## src/rtl/pcie_egress_drain.sv

```systemverilog
// Egress drain: round-robin pops from four egress FIFOs, tags each word with
// its source port, flags destination mismatches and counts delivered words.
module pcie_egress_drain #(
  parameter int unsigned TAMANO_DATOS = 12,
  parameter int unsigned CNT_WIDTH    = 8
) (
  input  logic                    clk,
  input  logic                    reset,
  input  logic                    enable,
  input  logic                    sink_ready,
  input  logic [3:0]              empty,
  input  logic [TAMANO_DATOS-1:0] data_in0,
  input  logic [TAMANO_DATOS-1:0] data_in1,
  input  logic [TAMANO_DATOS-1:0] data_in2,
  input  logic [TAMANO_DATOS-1:0] data_in3,
  input  logic [1:0]              count_sel,
  output logic [3:0]              pop,
  output logic [TAMANO_DATOS-1:0] data_out,
  output logic                    valid_out,
  output logic [1:0]              port_out,
  output logic                    mismatch,
  output logic [CNT_WIDTH-1:0]    count_out,
  output logic [CNT_WIDTH-1:0]    err_count,
  output logic                    idle
);

  localparam int unsigned DEST_LSB = 8;
  localparam logic [CNT_WIDTH-1:0] CNT_MAX = '1;

  typedef enum logic [1:0] {
    IDLE  = 2'd0,
    RUN   = 2'd1,
    DRAIN = 2'd2
  } state_t;

  state_t                    state;
  state_t                    state_nxt;
  logic [3:0]                pop_d;
  logic [1:0]                rr;
  logic [CNT_WIDTH-1:0]      cnt [4];

  logic [3:0]                elig;
  logic [1:0]                grant;
  logic [1:0]                idx;
  logic                      found;
  logic [TAMANO_DATOS-1:0]   cap_word;
  logic [1:0]                cap_idx;
  logic                      cap_bad;

  // Round-robin grant; a port popped last cycle is masked because its empty flag lags.
  always_comb begin
    elig  = '0;
    pop   = '0;
    grant = rr;
    idx   = rr;
    found = 1'b0;
    if (state == RUN) begin
      elig = ~empty & ~pop_d & {4{sink_ready}};
    end
    for (int k = 0; k < 4; k++) begin
      idx = rr + 2'(k);
      if (!found && elig[idx]) begin
        found = 1'b1;
        grant = idx;
      end
    end
    if (found) begin
      pop[grant] = 1'b1;
    end
  end

  // Next-state decode; DRAIN lingers one cycle while a popped word is in flight.
  always_comb begin
    state_nxt = state;
    case (state)
      IDLE:    if (enable) state_nxt = RUN;
      RUN:     if (!enable) state_nxt = DRAIN;
      DRAIN: begin
        if (enable)              state_nxt = RUN;
        else if (pop_d != 4'd0)  state_nxt = DRAIN;
        else                     state_nxt = IDLE;
      end
      default: state_nxt = IDLE;
    endcase
  end

  // Select the word arriving from the port popped last cycle.
  always_comb begin
    cap_word = data_in0;
    cap_idx  = 2'd0;
    if (pop_d[1]) begin
      cap_word = data_in1;
      cap_idx  = 2'd1;
    end else if (pop_d[2]) begin
      cap_word = data_in2;
      cap_idx  = 2'd2;
    end else if (pop_d[3]) begin
      cap_word = data_in3;
      cap_idx  = 2'd3;
    end
    cap_bad = (cap_word[DEST_LSB +: 2] != cap_idx);
  end

  // State, arbitration pointer, capture stage and counters.
  always_ff @(posedge clk) begin
    if (!reset) begin
      state     <= IDLE;
      pop_d     <= '0;
      rr        <= 2'd0;
      data_out  <= '0;
      valid_out <= 1'b0;
      port_out  <= 2'd0;
      mismatch  <= 1'b0;
      count_out <= '0;
      err_count <= '0;
      idle      <= 1'b1;
      for (int i = 0; i < 4; i++) begin
        cnt[i] <= '0;
      end
    end else begin
      state     <= state_nxt;
      pop_d     <= pop;
      idle      <= (state_nxt == IDLE) && (pop == 4'd0);
      count_out <= cnt[count_sel];
      if (found) begin
        rr <= grant + 2'd1;
      end
      if (pop_d != 4'd0) begin
        data_out  <= cap_word;
        port_out  <= cap_idx;
        valid_out <= 1'b1;
        mismatch  <= cap_bad;
        if (cap_bad && (err_count != CNT_MAX)) begin
          err_count <= err_count + CNT_WIDTH'(1);
        end
        if (cnt[cap_idx] != CNT_MAX) begin
          cnt[cap_idx] <= cnt[cap_idx] + CNT_WIDTH'(1);
        end
      end else begin
        valid_out <= 1'b0;
        mismatch  <= 1'b0;
      end
    end
  end

endmodule

```

## config.mk

```make
export PLATFORM = ihp-sg13g2
export DESIGN_NAME = pcie_egress_drain
export DESIGN_NICKNAME = d
export VERILOG_FILES = /design/src/rtl/pcie_egress_drain.sv
export SDC_FILE = /design/constraint.sdc
export NUM_CORES = 1
export LEC_CHECK = 0
export BUFFER_PORTS_ARGS = -buffer_cell sg13g2_buf_1
export CORE_ASPECT_RATIO = 1.25
export CORE_MARGIN = 20
export CORE_UTILIZATION = 30
export DETAILED_ROUTE_END_ITERATION = 8
export PLACE_DENSITY = 0.52
export REMOVE_ABC_BUFFERS = 1
export SLEW_MARGIN = 0
export SYNTH_ARGS = -nofsm -noshare
export SYNTH_HDL_FRONTEND = slang
export SYNTH_SLANG_ARGS = --single-unit
```

## constraint.sdc

```tcl
create_clock -name clk -period 1.53 [get_ports clk]
set_input_delay 0.3825 -clock clk [delete_from_list [all_inputs] [get_ports clk]]
set_output_delay 0.3825 -clock clk [all_outputs]
set_load 0.05 [all_outputs]
```

Word level (Yosys, flattened, before mapping)
Memory sizes are Yosys's and may differ from the RTL's. A register that Yosys moved wholly into a read port is not among the register bits.
Index checks and enable logic that the tools add are counted.

operators by class
  add/sub/neg operators = 6
  magnitude comparators = 6
  eq/ne operators = 5
  mux-type cells = 39
  bitwise gates (word level) = 4
  reductions and logical operators = 17

operator list
  kind                                                                   count
  12-bit 2-to-1 mux                                                      3
  2-bit 2-to-1 mux                                                       11
  8-bit by 1-bit adder with 8-bit output, second input constant          2
  1-bit 2-to-1 mux                                                       16
  8-bit inequality test, second input constant                           2
  2-bit by 3-bit < comparator with 1-bit output, second input constant   5
  4-bit bitwise AND                                                      2
  1-bit binary-select mux with 2-bit select                              4
  4-bit 2-to-1 mux                                                       2
  8-bit 2-to-1 mux                                                       1
  4-bit inverter                                                         2
  8-bit OR reduction                                                     1
  1-bit logical AND                                                      6
  2-bit case mux with 3 select lines                                     1
  2-bit by 1-bit adder with 2-bit output, second input constant          2
  2-bit adder, second input constant                                     2
  1-bit logical NOT                                                      4
  2-bit logical NOT                                                      2
  4-bit logical NOT                                                      1
  2-bit AND reduction                                                    2
  4-bit nonzero test                                                     1
  1-bit demux with 2-bit select                                          1
  2-bit by 1-bit equality test with 1-bit output, second input constant  1
  2-bit equality test, second input constant                             1
  other kinds (2)                                                        2

word-level totals
  flip-flop bits (word level) = 33
  RAM bits = 32
  input port bits = 58
  output and inout port bits = 37
  logic and storage cells = 87
  memories kept = 1

memory list
  memory  depth  width  rd ports  clocked after memory_dff  write ports  line  source
  cnt     4      8      2         1                         4            40    logic [CNT_WIDTH-1:0] cnt [4];

Depth between registers and ports, before layout
Gate-level depths: netlist of run 1.

  depth after elaboration = 23
  gate-level depth with buffers = 10
  mapped depth without buffers = 7

Least setup slack after synthesis of run 1
Ideal clock, no wire load.

  path type = register to output
  from = register pop_d[2]
  to = output port pop[1]
  arrival time = 1.386 ns
  data required time = 1.147 ns
  slack = -0.239 ns
  cell stages (with the launch flop) = 8
  buffers on the path = 3
  cell sequence = dfrbpq_1 > buf_16 > buf_1 > or3_1 > buf_1 > or2_1 > a21oi_1 > nor3_1

on the way
  word-level cells in the longest chain between the ends = 21
  elaborated cells between the ends (all ways) = 31
  those cells by class = order compare (2); mux (19); bitwise (3); reduce/logical (7)

ends and longest elaborated chain
  element                                                                                                                                line  source
  start, declared                                                                                                                        38    logic [3:0] pop_d;
  start signal, assigned                                                                                                                 122   pop_d <= pop;
  4-bit inverter (*)                                                                                                                     58    elig = ~empty & ~pop_d & {4{sink_ready}};
  4-bit bitwise AND (*) (2 in series)                                                                                                    58
  4-bit 2-to-1 mux (*)                                                                                                                   57    if (state == RUN) begin
  1-bit binary-select mux with 2-bit select                                                                                              62    if (!found && elig[idx]) begin
  1-bit 2-to-1 mux (implied by the code)                                                                                                 62
  1-bit 2-to-1 mux                                                                                                                       62
  1-bit logical NOT                                                                                                                      62
  1-bit logical AND                                                                                                                      62
  (+4 left out)                                                                                                                          --
  1-bit logical NOT                                                                                                                      62
  1-bit logical AND                                                                                                                      62
  2-bit 2-to-1 mux                                                                                                                       62
  2-bit by 3-bit < comparator with 1-bit output (implied by the code) or 2-bit by 1-bit >= comparator with 1-bit output (tied branches)  68    pop[grant] = 1'b1;
  1-bit logical AND (implied by the code)                                                                                                68
  1-bit 2-to-1 mux (implied by the code)                                                                                                 68
  1-bit demux with 2-bit select                                                                                                          68
  4-bit 2-to-1 mux (*)                                                                                                                   67    if (found) begin
  end, declared                                                                                                                          17    output logic [3:0] pop,

Mark *: on every way between the ends. The rest lies on a longest branch, timed or not. The select of a mux whose other input is x is not followed.

Final worst setup path of run 1
  from = register state[0]
  to = output port pop[0]

on the way
  word-level cells in the longest chain between the ends = 19
  elaborated cells between the ends (all ways) = 29
  those cells by class = order compare (2); eq/ne (1); mux (19); reduce/logical (7)

ends and longest elaborated chain
  element                                                                                                                                line  source
  start, declared                                                                                                                        36    state_t state;
  start signal, assigned                                                                                                                 121   state <= state_nxt;
  2-bit by 1-bit equality test with 1-bit output (*)                                                                                     57
  4-bit 2-to-1 mux (*)                                                                                                                   57
  1-bit binary-select mux with 2-bit select                                                                                              62
  1-bit 2-to-1 mux (implied by the code)                                                                                                 62
  1-bit 2-to-1 mux                                                                                                                       62
  1-bit logical NOT                                                                                                                      62
  1-bit logical AND                                                                                                                      62
  1-bit 2-to-1 mux                                                                                                                       62
  (+3 left out)                                                                                                                          --
  1-bit logical NOT                                                                                                                      62
  1-bit logical AND                                                                                                                      62
  2-bit 2-to-1 mux                                                                                                                       62
  2-bit by 3-bit < comparator with 1-bit output (implied by the code) or 2-bit by 1-bit >= comparator with 1-bit output (tied branches)  68
  1-bit logical AND (implied by the code)                                                                                                68
  1-bit 2-to-1 mux (implied by the code)                                                                                                 68
  1-bit demux with 2-bit select                                                                                                          68
  4-bit 2-to-1 mux (*)                                                                                                                   67

Marked as above.

==> results of run 1 <==
==> layout make-up <==
cell class / instances / area share
Inverter: 21 / 0.01078
Multi-Input combinational cell: 360 / 0.3617
Clock buffer: 17 / 0.07066
Sequential cell: 73 / 0.3377
Timing Repair Buffer: 204 / 0.1656
Clock inverter: 7 / 0.003593
Tie cell: 73 / 0.04996
==> critical path, cell delays in order (launching register included) <==
cell and delay, ns:
dfrbpq_1 0.18, nor2b_2 0.12, nand2_2 0.06, buf_4 0.09
or3_1 0.16, a21oi_2 0.09, nor2_1 0.04, o21ai_1 0.12
inv_1 0.07, buf_8 0.10
==> flip-flops by register name, summed over array words and instances, names as in the netlist <==
register	count
cnt	32
count_out	8
data_out	12
err_count	8
idle	1
mismatch	1
pop_d	4
port_out	2
rr	2
state	2
valid_out	1
==> power by group through the flow <==
stage          registers (mW)  logic, mW  clock network (mW)
2_1_floorplan            2.72      0.151                   0
3_3_place_gp             2.67      0.352                   0
3_5_place_dp             2.67      0.355                   0
4_1_cts                  2.65      0.363                2.28
5_1_grt                  2.65      0.405                2.35
6_report                 2.65      0.366                2.23
==> cells in the mapped netlist, types with 2 or more instances <==
cell type  instances
nand4_1            4
nand2_1           41
xor2_1             5
dfrbpq_1          73
nor3_1            22
o21ai_1           28
nor2_1            57
or3_1              6
or2_1              2
mux4_1             8
inv_1             21
buf_4              3
and3_1             5
nand2b_1          18
a22oi_1            7
a221oi_1           4
nor4_2             3
a21oi_1           50
nand3_1           12
nor2b_1            9
buf_2              4
and4_1             4
xnor2_1            4
buf_1             28
mux2_1            28
and2_1            36
==> layer usage <==
metal / vias up / global-route usage / wire [um]
Metal5: - / 0 / 0
Metal2: 1809 / 0.1712 / 10480
Metal4: 0 / 0 / 564
Metal1: 2184 / - / -
Metal3: 98 / 0.08268 / 6812
==> metrics by stage <==
stage                     setup slack (ns)  power, mW    util  instances
after floorplan                    -0.5265      2.867       -        527
after global routing               -0.3040      5.401  0.4145        755
after detailed placement           -0.1118      3.025  0.3743        714
after CTS                          -0.1984      5.290  0.4091        744
final                              -0.1741      5.250  0.4145        755
after global placement            -0.06249      3.021  0.3743        714
==> cell usage in the layout (no fill, tap or decap), types with 28 or more instances in the layout <==
cell	count
nand2_1	38
tiehi	73
buf_1	166
dfrbpq_1	70
o21ai_1	28
inv_1	28
nor2_1	57
mux2_1	28
a21oi_1	47
and2_1	36
==> repair_timing <==
| item | in CTS | in global routing |
|---|---|---|
| resized for setup | 13 | 18 |
| pin swaps | 4 | 16 |
| setup endpoints to repair | 4 | 50 |
| setup buffers | 6 | 12 |
| gates cloned | 0 | 0 |
==> cell families after synthesis <==
| logic type | Yosys count | share of synthesized area |
|---|---|---|
| AO/OA/AOI/OAI | 92 | 0.1130 |
| XOR/XNOR | 9 | 0.01671 |
| buffers and inverters | 57 | 0.05664 |
| flip-flops | 73 | 0.4575 |
| multiplexers | 36 | 0.1040 |
| other | 1 | 0.0009285 |
| AND/OR/NAND/NOR | 223 | 0.2512 |
==> final timing paths <==
check	startpoint	to	slack, ns	depth (start not counted)
max	state[0]	pop[0]	-0.17	9
min	enable	state[1]	0.24	2
max reg2reg	pop_d[3]	cnt[1][2]	0	11
min reg2reg	data_out[5]	data_out[5]	0.31	2
==> impl_summary.log, run 1 <==
INFO  metric status = finished, violations left
INFO  metric violations = fanout limit, setup timing
INFO  metric drv_cap = 0
INFO  metric worst_pin_slew = 0.3018 ns
INFO  metric fanout_violations = 1
INFO  metric grt_start_max_net_pins = 17
INFO  metric ff_latch_area = 3582 um^2
INFO  metric crit_path_end_kind = primary output
INFO  metric worst_setup_path_start_kind = register
INFO  metric detail_route.iter0.violations = 145
INFO  metric n_antenna_cell = 0
INFO  metric tap-cell-count = 0
INFO  metric die-width = 184.4 um
INFO  metric gr-total-overflow = 0
INFO  metric postLayoutSetupSlackWorst = -0.1741 ns
INFO  metric fin_crit_sh = 1.114
INFO  metric final_setup_violating_endpoints = 4
INFO  metric timing.hold.worst.class = primary input to register
INFO  metric fillCellCount = 1631
INFO  metric total_leakage_power = 986.3 nW
INFO  metric rows = 47
INFO  metric power_density = 495.0 nW/um^2
INFO  metric number_of_buffers_created_by_cts = 17
INFO  metric die_area = 40650 um^2
INFO  metric grt.total_usage = 0.06084
INFO  metric hold_viol_final = 0
INFO  metric die-height = 220.5 um
INFO  metric synth_largest_type_area_fraction = 0.4575
INFO  metric first_global_vias = 4181
INFO  metric sequentialPowerShare = 0.505
INFO  metric route.antenna.remaining_nets = 0
INFO  metric dp_hpwl = 14.22 mm
INFO  metric worst_ep_required_time = 1.15 ns
INFO  metric areaGrowthSynthToFinish = 35.68%
INFO  metric max_slew_margin = 0.8796
INFO  metric clock_slew_at_the_register_clock_pins_of_the_worst_setup_and_hold_paths = 0.03 ns
INFO  metric synth.lib_cells_used.distinct = 35
INFO  metric post-route-cell-area = 10610 um^2
INFO  metric numPortBuffers = 94
INFO  metric design.final.nets = 808
INFO  metric final-max-slew-violation-count = 0
INFO  metric ctsRootBufferMaster = buf_8
INFO  metric area_of_the_multi_input_gates = 3836 um^2
INFO  metric power.share.clock = 0.426
INFO  metric synthFlopType = dfrbpq_1
INFO  metric worstSkewPairLatency = 0.29 ns
INFO  metric core_region_area = 25580 um^2
INFO  metric global_route_wire_length_before_repair = 27.91 mm
INFO  metric drt_first_pass_iters = 6
INFO  metric drt_drc_violations_left = 0
INFO  metric dr_total_vias = 4091
INFO  metric hold-worst-slack = 0.2413 ns
INFO  metric postCtsHoldBufs = 0
INFO  metric clock_sinks = 73
INFO  metric yosysWarningCount = 1
INFO  metric post_route_cells_drive_above_1_share = 0.1007
INFO  metric fin_skew = 0.005685 ns
INFO  metric synthCells = 491
INFO  metric tritoncts = done
INFO  metric switchingPower = 0.8950 mW
INFO  metric antenna_violations_before_repair = 0
INFO  metric post_dp_cell_area = 9576 um^2
INFO  metric cell_internal_pwr = 4.354 mW
INFO  metric crit_path_max_fanout = 5
INFO  metric syn_avg_cell_area = 15.92 um^2
INFO  metric max-vdd-ir-drop = 8397 uV
INFO  metric ys_ff_latch = 73
INFO  metric finalWirelength = 17.85 mm
INFO  metric effective_utilization_at_floorplan = 0.3055
INFO  metric power.share.switching = 0.1705
INFO  metric synth_top_cells_by_area = dfrbpq_1, mux2_1, a21oi_1
INFO  metric arrival = 1.32 ns
INFO  metric comb_pwr_share = 0.070
INFO  metric synth_top_cell_by_area = dfrbpq_1
INFO  metric cts_max_path_buffers = 2
INFO  metric wl_per_cell = 23.65 um
INFO  metric ctsHtreeMaxLevel = 4
INFO  metric gp_congestion = 0.4939
INFO  metric worstSetupPathType = register to primary output
INFO  metric avgViaCountPerCell = 5.419
INFO  metric timing.setup.tns = -0.6601 ns
INFO  metric grt_setup_unrepaired = yes
INFO  metric synth_area = 7816 um^2
INFO  metric top_level_ports = 95
INFO  metric min_period = 1.704 ns
INFO  metric fmax = 586.8 MHz
INFO  metric ys_seq_area_frac = 0.4575
Note: power is estimated with default switching activity, not from simulation.
==> inputs of run 2 (changes only) <==
--- a/config.mk
+++ b/config.mk
@@ -12,6 +12,7 @@
 export DETAILED_ROUTE_END_ITERATION = 8
 export PLACE_DENSITY = 0.52
 export REMOVE_ABC_BUFFERS = 1
+export SKIP_CTS_REPAIR_TIMING = 1
 export SLEW_MARGIN = 0
 export SYNTH_ARGS = -nofsm -noshare
 export SYNTH_HDL_FRONTEND = slang
==> run 2 against run 1 <==
Compared with the run above:
- the flow still finishes with violations (fanout limit, setup timing)
- sequential power about the same
- design area shrank 0.31%
- sequential share of layout area rose by 0.10 points
- clock power is essentially flat
- final cell count is 0.26% lower
- clock skew barely moved
- hold slack lost 0.0020 ns
- routed wire length increased by 1.0%
- non-clock buffer count decreased by 2
- sequential cell count is the same
- via count about the same
- highest routed layer unchanged
==> impl_summary.log, run 2 (synthesis gave the netlist of run 1 again) <==
INFO  metric first_global_vias = 4157 (-0.57%)
INFO  metric wirelength_metal2 = 10.81 mm (+3.2%)
INFO  metric effective_utilization_at_floorplan = 0.3055 (unchanged)
INFO  metric grt_util_metal3 = 0.08250 (-0.0001715)
INFO  metric fin_skew = 0.005614 ns (-0.00007166 ns)
INFO  metric wl_per_cell = 23.95 um (+1.3%)
INFO  metric timing.setup.tns = -0.8486 ns (-0.1885 ns)
INFO  metric crit_path_max_fanout = 5 (unchanged)
INFO  metric tap-cell-count = 0 (unchanged)
INFO  metric worst_ep_required_time = 1.15 ns (about the same)
INFO  metric core_region_area = 25580 um^2 (unchanged)
INFO  metric timing.hold.worst.class = primary input to register
INFO  metric post_route_cells_drive_above_1_share = 0.09960 (-0.001061)
INFO  metric dr_total_vias = 4092 (+0.024%)
INFO  metric antenna_violations_before_repair = 0 (unchanged)
INFO  metric comb_pwr_share = 0.070 (about the same)
INFO  metric worstSkewPairLatency = 0.29 ns (about the same)
INFO  metric hold_viol_final = 0 (unchanged)
INFO  metric numPortBuffers = 94 (unchanged)
INFO  metric areaGrowthSynthToFinish = 35.26%
INFO  metric global_routing_s_busiest_layer = Metal2
INFO  metric largest_register_ffs = 32 (unchanged)
INFO  metric ctsRootBufferMaster = buf_8
INFO  metric grt_start_max_net_pins = 17 (unchanged)
INFO  metric postLayoutSetupSlackWorst = -0.2188 ns (-0.04471 ns)
INFO  metric worst_pin_slew = 0.3053 ns (+0.003530 ns)
INFO  metric final-max-slew-violation-count = 0 (unchanged)
INFO  metric fin_crit_sh = 1.143 (+0.02922)
INFO  metric gr-total-overflow = 0 (unchanged)
INFO  metric power.share.clock = 0.426 (about the same)
INFO  metric wl_metal4 = 397 um (-30%)
INFO  metric power_density = 496.7 nW/um^2 (+0.35%)
INFO  metric arrival = 1.37 ns (+0.05 ns)
INFO  metric rows = 47 (unchanged)
INFO  metric total_leakage_power = 985.3 nW (about the same)
INFO  metric tritoncts = done
INFO  metric gp_congestion = 0.4939 (unchanged)
INFO  metric place_inst = 714 (unchanged)
INFO  metric worst_setup_path_start_kind = register
INFO  metric status = finished, violations left
INFO  metric drt_first_pass_iters = 4 (-2)
INFO  metric most_used_cells_in_the_layout_excluding_fill_and_tap_cells = buf_1, tiehi, dfrbpq_1
INFO  metric top_regs = cnt x32, data_out x12
INFO  metric grt.total_usage = 0.06040 (-0.0004377)
INFO  metric leading_cell_type_in_the_layout_fill_and_taps_excluded = buf_1
INFO  metric fanout_violations = 1 (unchanged)
INFO  metric grt_setup_unrepaired = yes
INFO  metric min_period = 1.749 ns (+0.04471 ns)
INFO  metric die-width = 184.4 um (unchanged)
INFO  metric final_setup_violating_endpoints = 4 (unchanged)
INFO  metric design.final.nets = 806 (-0.25%)
INFO  metric number_of_buffers_created_by_cts = 17 (unchanged)
INFO  metric detail_route.iter0.violations = 154 (+6.2%)
INFO  metric fmax = 571.8 MHz (-2.6%)
INFO  metric pre_cts_slack = -0.1118 ns (unchanged)
INFO  metric worstSetupPathType = register to primary output
INFO  metric utilization = 0.4133 (-0.001277)
INFO  metric route.antenna.remaining_nets = 0 (unchanged)
INFO  metric dp_hpwl = 14.22 mm (unchanged)
INFO  metric fillCellCount = 1645 (+0.86%)
INFO  metric global_route.usage.metal4 = 0 (unchanged)
INFO  metric hold-worst-slack = 0.2393 ns (-0.002031 ns)
INFO  metric clock_sinks = 73 (unchanged)
INFO  metric sequentialPowerShare = 0.504 (about the same)
INFO  metric totalPowerFinal = 5.252 mW (about the same)
INFO  metric finish.cell_count_without_fillers = 753 (-0.26%)
INFO  metric post-route-cell-area = 10570 um^2 (-0.31%)
INFO  metric finalWirelength = 18.04 mm (+1.0%)
INFO  metric switchingPower = 0.8980 mW (+0.33%)
INFO  metric global_route_wire_length_before_repair = 27.67 mm (-0.85%)
INFO  metric grt_util_metal2 = 0.1694 (-0.001781)
INFO  metric crit_path_end_kind = primary output
INFO  metric drv_cap = 0 (unchanged)
INFO  metric top_level_ports = 95 (unchanged)
INFO  metric drt_drc_violations_left = 0 (unchanged)
INFO  metric post_dp_cell_area = 9576 um^2 (unchanged)
INFO  metric max_flop_register = cnt
INFO  metric die-height = 220.5 um (unchanged)
INFO  metric metal3WireLength = 6.824 mm (+0.18%)
INFO  metric max_slew_margin = 0.8782 (-0.001408)
INFO  metric power.share.switching = 0.1710 (+0.0005072)
INFO  metric max-vdd-ir-drop = 8420 uV (+0.28%)
INFO  metric avgViaCountPerCell = 5.434 (+0.29%)
INFO  metric cell_internal_pwr = 4.353 mW (about the same)
INFO  metric violations = fanout limit, setup timing
INFO  metric die_area = 40650 um^2 (unchanged)
INFO  metric cts_max_path_buffers = 2 (unchanged)
INFO  metric ctsHtreeMaxLevel = 4 (unchanged)
INFO  metric n_antenna_cell = 0 (unchanged)
INFO  metric clock_slew_at_the_register_clock_pins_of_the_worst_setup_and_hold_paths = 0.03 ns (about the same)
-- run 2: power by group through the flow --
stage | Sequential, mW | Combinational, mW | Clock (mW)
6_report | 2.65 | 0.366 | 2.24
5_1_grt | 2.65 | 0.404 | 2.35
4_1_cts | 2.65 | 0.357 | 2.28
3_5_place_dp | 2.67 | 0.355 | 0
3_3_place_gp | 2.67 | 0.352 | 0
2_1_floorplan | 2.72 | 0.151 | 0
-- run 2: path summary, 6_finish.rpt --
check,start,endpoint,slack (ns),depth (start not counted)
setup / recovery,state[0],pop[1],-0.22,10
hold / removal,enable,state[1],0.24,2
setup reg to reg,pop_d[3],cnt[1][2],0.01,11
hold reg to reg,data_out[5],data_out[5],0.31,2
-- run 2: metal layers --
| layer | share of wire | vias up |
|---|---|---|
| Metal5 | 0 | - |
| Metal4 | 0.022 | 0 |
| Metal3 | 0.38 | 93 |
| Metal2 | 0.60 | 1819 |
| Metal1 | - | 2180 |
-- run 2: area by class of cell --
class,instances,area (um^2),area share
tie,73,529.8,0.05011
multi-input combinational,360,3834,0.3626
clock buffer,17,749.3,0.07088
clock inverter,7,38.10,0.003604
inverter,21,114.3,0.01081
sequential,73,3582,0.3388
timing repair buffer,202,1725,0.1632
-- run 2: worst max-delay path, cell delays in order (launching register included) --
cell and delay, ns:
dfrbpq_1 0.18, nor2b_2 0.12, nand2_2 0.07, buf_4 0.09, nor3_2 0.16, nor2_2 0.08, buf_1 0.09, nor2_1 0.06
nor3_1 0.05, buf_2 0.09, buf_8 0.09
==> inputs of run 3 (changes only) <==
--- a/config.mk
+++ b/config.mk
@@ -8,9 +8,9 @@
 export BUFFER_PORTS_ARGS = -buffer_cell sg13g2_buf_1
 export CORE_ASPECT_RATIO = 1.25
 export CORE_MARGIN = 20
-export CORE_UTILIZATION = 30
+export CORE_UTILIZATION = 51
 export DETAILED_ROUTE_END_ITERATION = 8
-export PLACE_DENSITY = 0.52
+export PLACE_DENSITY = 0.79
 export REMOVE_ABC_BUFFERS = 1
 export SKIP_CTS_REPAIR_TIMING = 1
 export SLEW_MARGIN = 0
==> run 3 against run 2 <==
Compared with the run above:
- the flow still finishes with violations (fanout limit, setup timing)
- register-to-register slack lost 0.06 ns
- maximum frequency is 3.5% lower
- utilization up 28 points
- largest power group unchanged
- global-route usage increased by 3.0 points
- critical endpoint unchanged
- clock-buffer cell count unchanged
- power decreased by 18%
- sequential cell count did not move
==> impl_summary.log, run 3 (synthesis gave the netlist of run 1 again) <==
INFO  metric power_density = 423.6 nW/um^2 (-15%)
INFO  metric finish.cell_count_without_fillers = 745 (-1.1%)
INFO  metric areaGrowthSynthToFinish = 30.48%
INFO  metric die_area = 26890 um^2 (-34%)
INFO  metric area_of_the_multi_input_gates = 3877 um^2 (+1.1%)
INFO  metric max_slew_margin = 0.8797 (+0.001454)
INFO  metric utilization = 0.6983 (+0.2850)
INFO  metric cts_max_path_buffers = 2 (unchanged)
INFO  metric numPortBuffers = 94 (unchanged)
INFO  metric effective_utilization_at_floorplan = 0.5352 (+0.2296)
INFO  metric top_level_ports = 95 (unchanged)
INFO  metric worst_ep_required_time = 1.15 ns (about the same)
INFO  metric number_of_buffers_created_by_cts = 17 (unchanged)
INFO  metric global_route_wire_length_before_repair = 27.05 mm (-2.2%)
INFO  metric worst_pin_slew = 0.3017 ns (-0.003646 ns)
INFO  metric fin_crit_sh = 1.185 (+0.04199)
INFO  metric crit_path_max_fanout = 6 (+1)
INFO  metric worstSetupPathType = register to primary output
INFO  metric top_regs = cnt x32, data_out x12
INFO  metric route.antenna.remaining_nets = 0 (unchanged)
INFO  metric timing.setup.tns = -1.922 ns (-1.073 ns)
INFO  metric ctsHtreeMaxLevel = 4 (unchanged)
INFO  metric gp_congestion = 0.5145 (+4.2%)
INFO  metric drv_cap = 0 (unchanged)
INFO  metric tritoncts = done
INFO  metric clock_slew_at_the_register_clock_pins_of_the_worst_setup_and_hold_paths = 0.03 ns (about the same)
INFO  metric fillCellCount = 711 (-57%)
INFO  metric ff_latch_area = 3585 um^2 (+0.10%)
INFO  metric place_inst = 707 (-0.98%)
INFO  metric postLayoutSetupSlackWorst = -0.2831 ns (-0.06424 ns)
INFO  metric worst_setup_path_start_kind = register
INFO  metric dr_total_vias = 4271 (+4.4%)
INFO  metric clock_sinks = 73 (unchanged)
INFO  metric avgViaCountPerCell = 5.733 (+5.5%)
INFO  metric most_used_cells_in_the_layout_excluding_fill_and_tap_cells = buf_1, tiehi, dfrbpq_1
INFO  metric fin_skew = 0.008371 ns (+0.002758 ns)
INFO  metric max-vdd-ir-drop = 5756 uV (-32%)
INFO  metric leading_cell_type_in_the_layout_fill_and_taps_excluded = buf_1
INFO  metric ctsRootBufferMaster = buf_4
INFO  metric dp_hpwl = 13.70 mm (-3.7%)
INFO  metric final_setup_violating_endpoints = 32 (+28)
INFO  metric fanout_violations = 1 (unchanged)
INFO  metric die-height = 178.4 um (-19%)
INFO  metric die-width = 150.7 um (-18%)
INFO  metric grt.total_usage = 0.08996 (+0.02956)
INFO  metric status = finished, violations left
INFO  metric rows = 35 (-26%)
INFO  metric timing.hold.worst.class = primary input to register
INFO  metric violations = fanout limit, setup timing
INFO  metric crit_path_end_kind = primary output
INFO  metric largest_register_ffs = 32 (unchanged)
INFO  metric tap-cell-count = 0 (unchanged)
INFO  metric grt_setup_unrepaired = yes
INFO  metric first_global_vias = 4112 (-1.1%)
INFO  metric total_leakage_power = 331.8 nW (-66%)
INFO  metric arrival = 1.43 ns (+0.06 ns)
INFO  metric max_flop_register = cnt
INFO  metric drt_drc_violations_left = 0 (unchanged)
INFO  metric wl_per_cell = 23.74 um (-0.87%)
INFO  metric post_route_cells_drive_above_1_share = 0.1047 (+0.005096)
INFO  metric n_antenna_cell = 0 (unchanged)
INFO  metric antenna_violations_before_repair = 0 (unchanged)
INFO  metric hold_viol_final = 0 (unchanged)
INFO  metric fmax = 551.5 MHz (-3.5%)
INFO  metric drt_first_pass_iters = 5 (+1)
INFO  metric detail_route.iter0.violations = 269 (+75%)
INFO  metric grt_start_max_net_pins = 17 (unchanged)
INFO  metric worstSkewPairLatency = 0.34 ns (+0.05 ns)
INFO  metric final-max-slew-violation-count = 0 (unchanged)
INFO  metric core_region_area = 14610 um^2 (-43%)
INFO  metric design.final.nets = 798 (-0.99%)
INFO  metric min_period = 1.813 ns (+0.06424 ns)
INFO  metric gr-total-overflow = 0 (unchanged)
INFO  metric finalWirelength = 17.69 mm (-1.9%)
==> run 3: changes by cell type in the layout (fill, tap and decap cells not counted), sizes merged <==
cell  change
buf       -8
==> run 3: layout make-up <==
cell class	count	share of cell area
clock buffer	17	0.03843
sequential	73	0.3515
timing repair buffer	194	0.1630
inverter	21	0.01121
multi-input combinational	360	0.3802
tie	73	0.05195
clock inverter	7	0.003736
==> run 3: layer usage <==
metal   global-route usage  share of wire  vias up  wire length (um)
Metal1                   -              -     2170                 -
Metal2              0.2584           0.59     1916             10400
Metal3              0.1151           0.35      181              6129
Metal4            0.002564          0.065        4              1147
Metal5                   0        0.00062        -                11
==> run 3: report_power, final <==
part / total, mW / switching (mW) / internal (mW)
clock network: 1.32 / 0.514 / 0.801
registers: 2.65 / 0.0171 / 2.63
logic: 0.360 / 0.220 / 0.139
==> run 3: path summary, 6_finish.rpt <==
path              startpoint   endpoint  slack [ns]  cells past startpoint
setup / recovery    state[0]     pop[1]       -0.28                      8
hold / removal        enable   state[1]        0.23                      2
setup reg to reg    pop_d[2]  cnt[0][0]       -0.05                      9
hold reg to reg     state[1]   state[0]        0.30                      1
==> run 3: critical path: stages (launching register included) <==
cell	delay (ns)
dfrbpq_2	0.19
nor2b_2	0.13
nand2_2	0.10
or3_1	0.23
buf_1	0.11
or2_1	0.13
a21oi_2	0.07
nor3_2	0.06
buf_8	0.09
==> run 3: metrics by stage <==
| step | setup WS (ns) | hold WS, ns | area, um^2 | power, mW |
|---|---|---|---|---|
| floorplan | -0.5265 | 0.2690 | 8011 | 2.867 |
| global placement | -0.02318 | 0.2841 | 9429 | 2.999 |
| detailed placement | -0.07097 | 0.2884 | 9429 | 3.008 |
| CTS | -0.3615 | 0.2136 | 9859 | 4.320 |
| global route | -0.3588 | 0.2205 | 10200 | 4.460 |
| finish | -0.2831 | 0.2292 | 10200 | 4.321 |
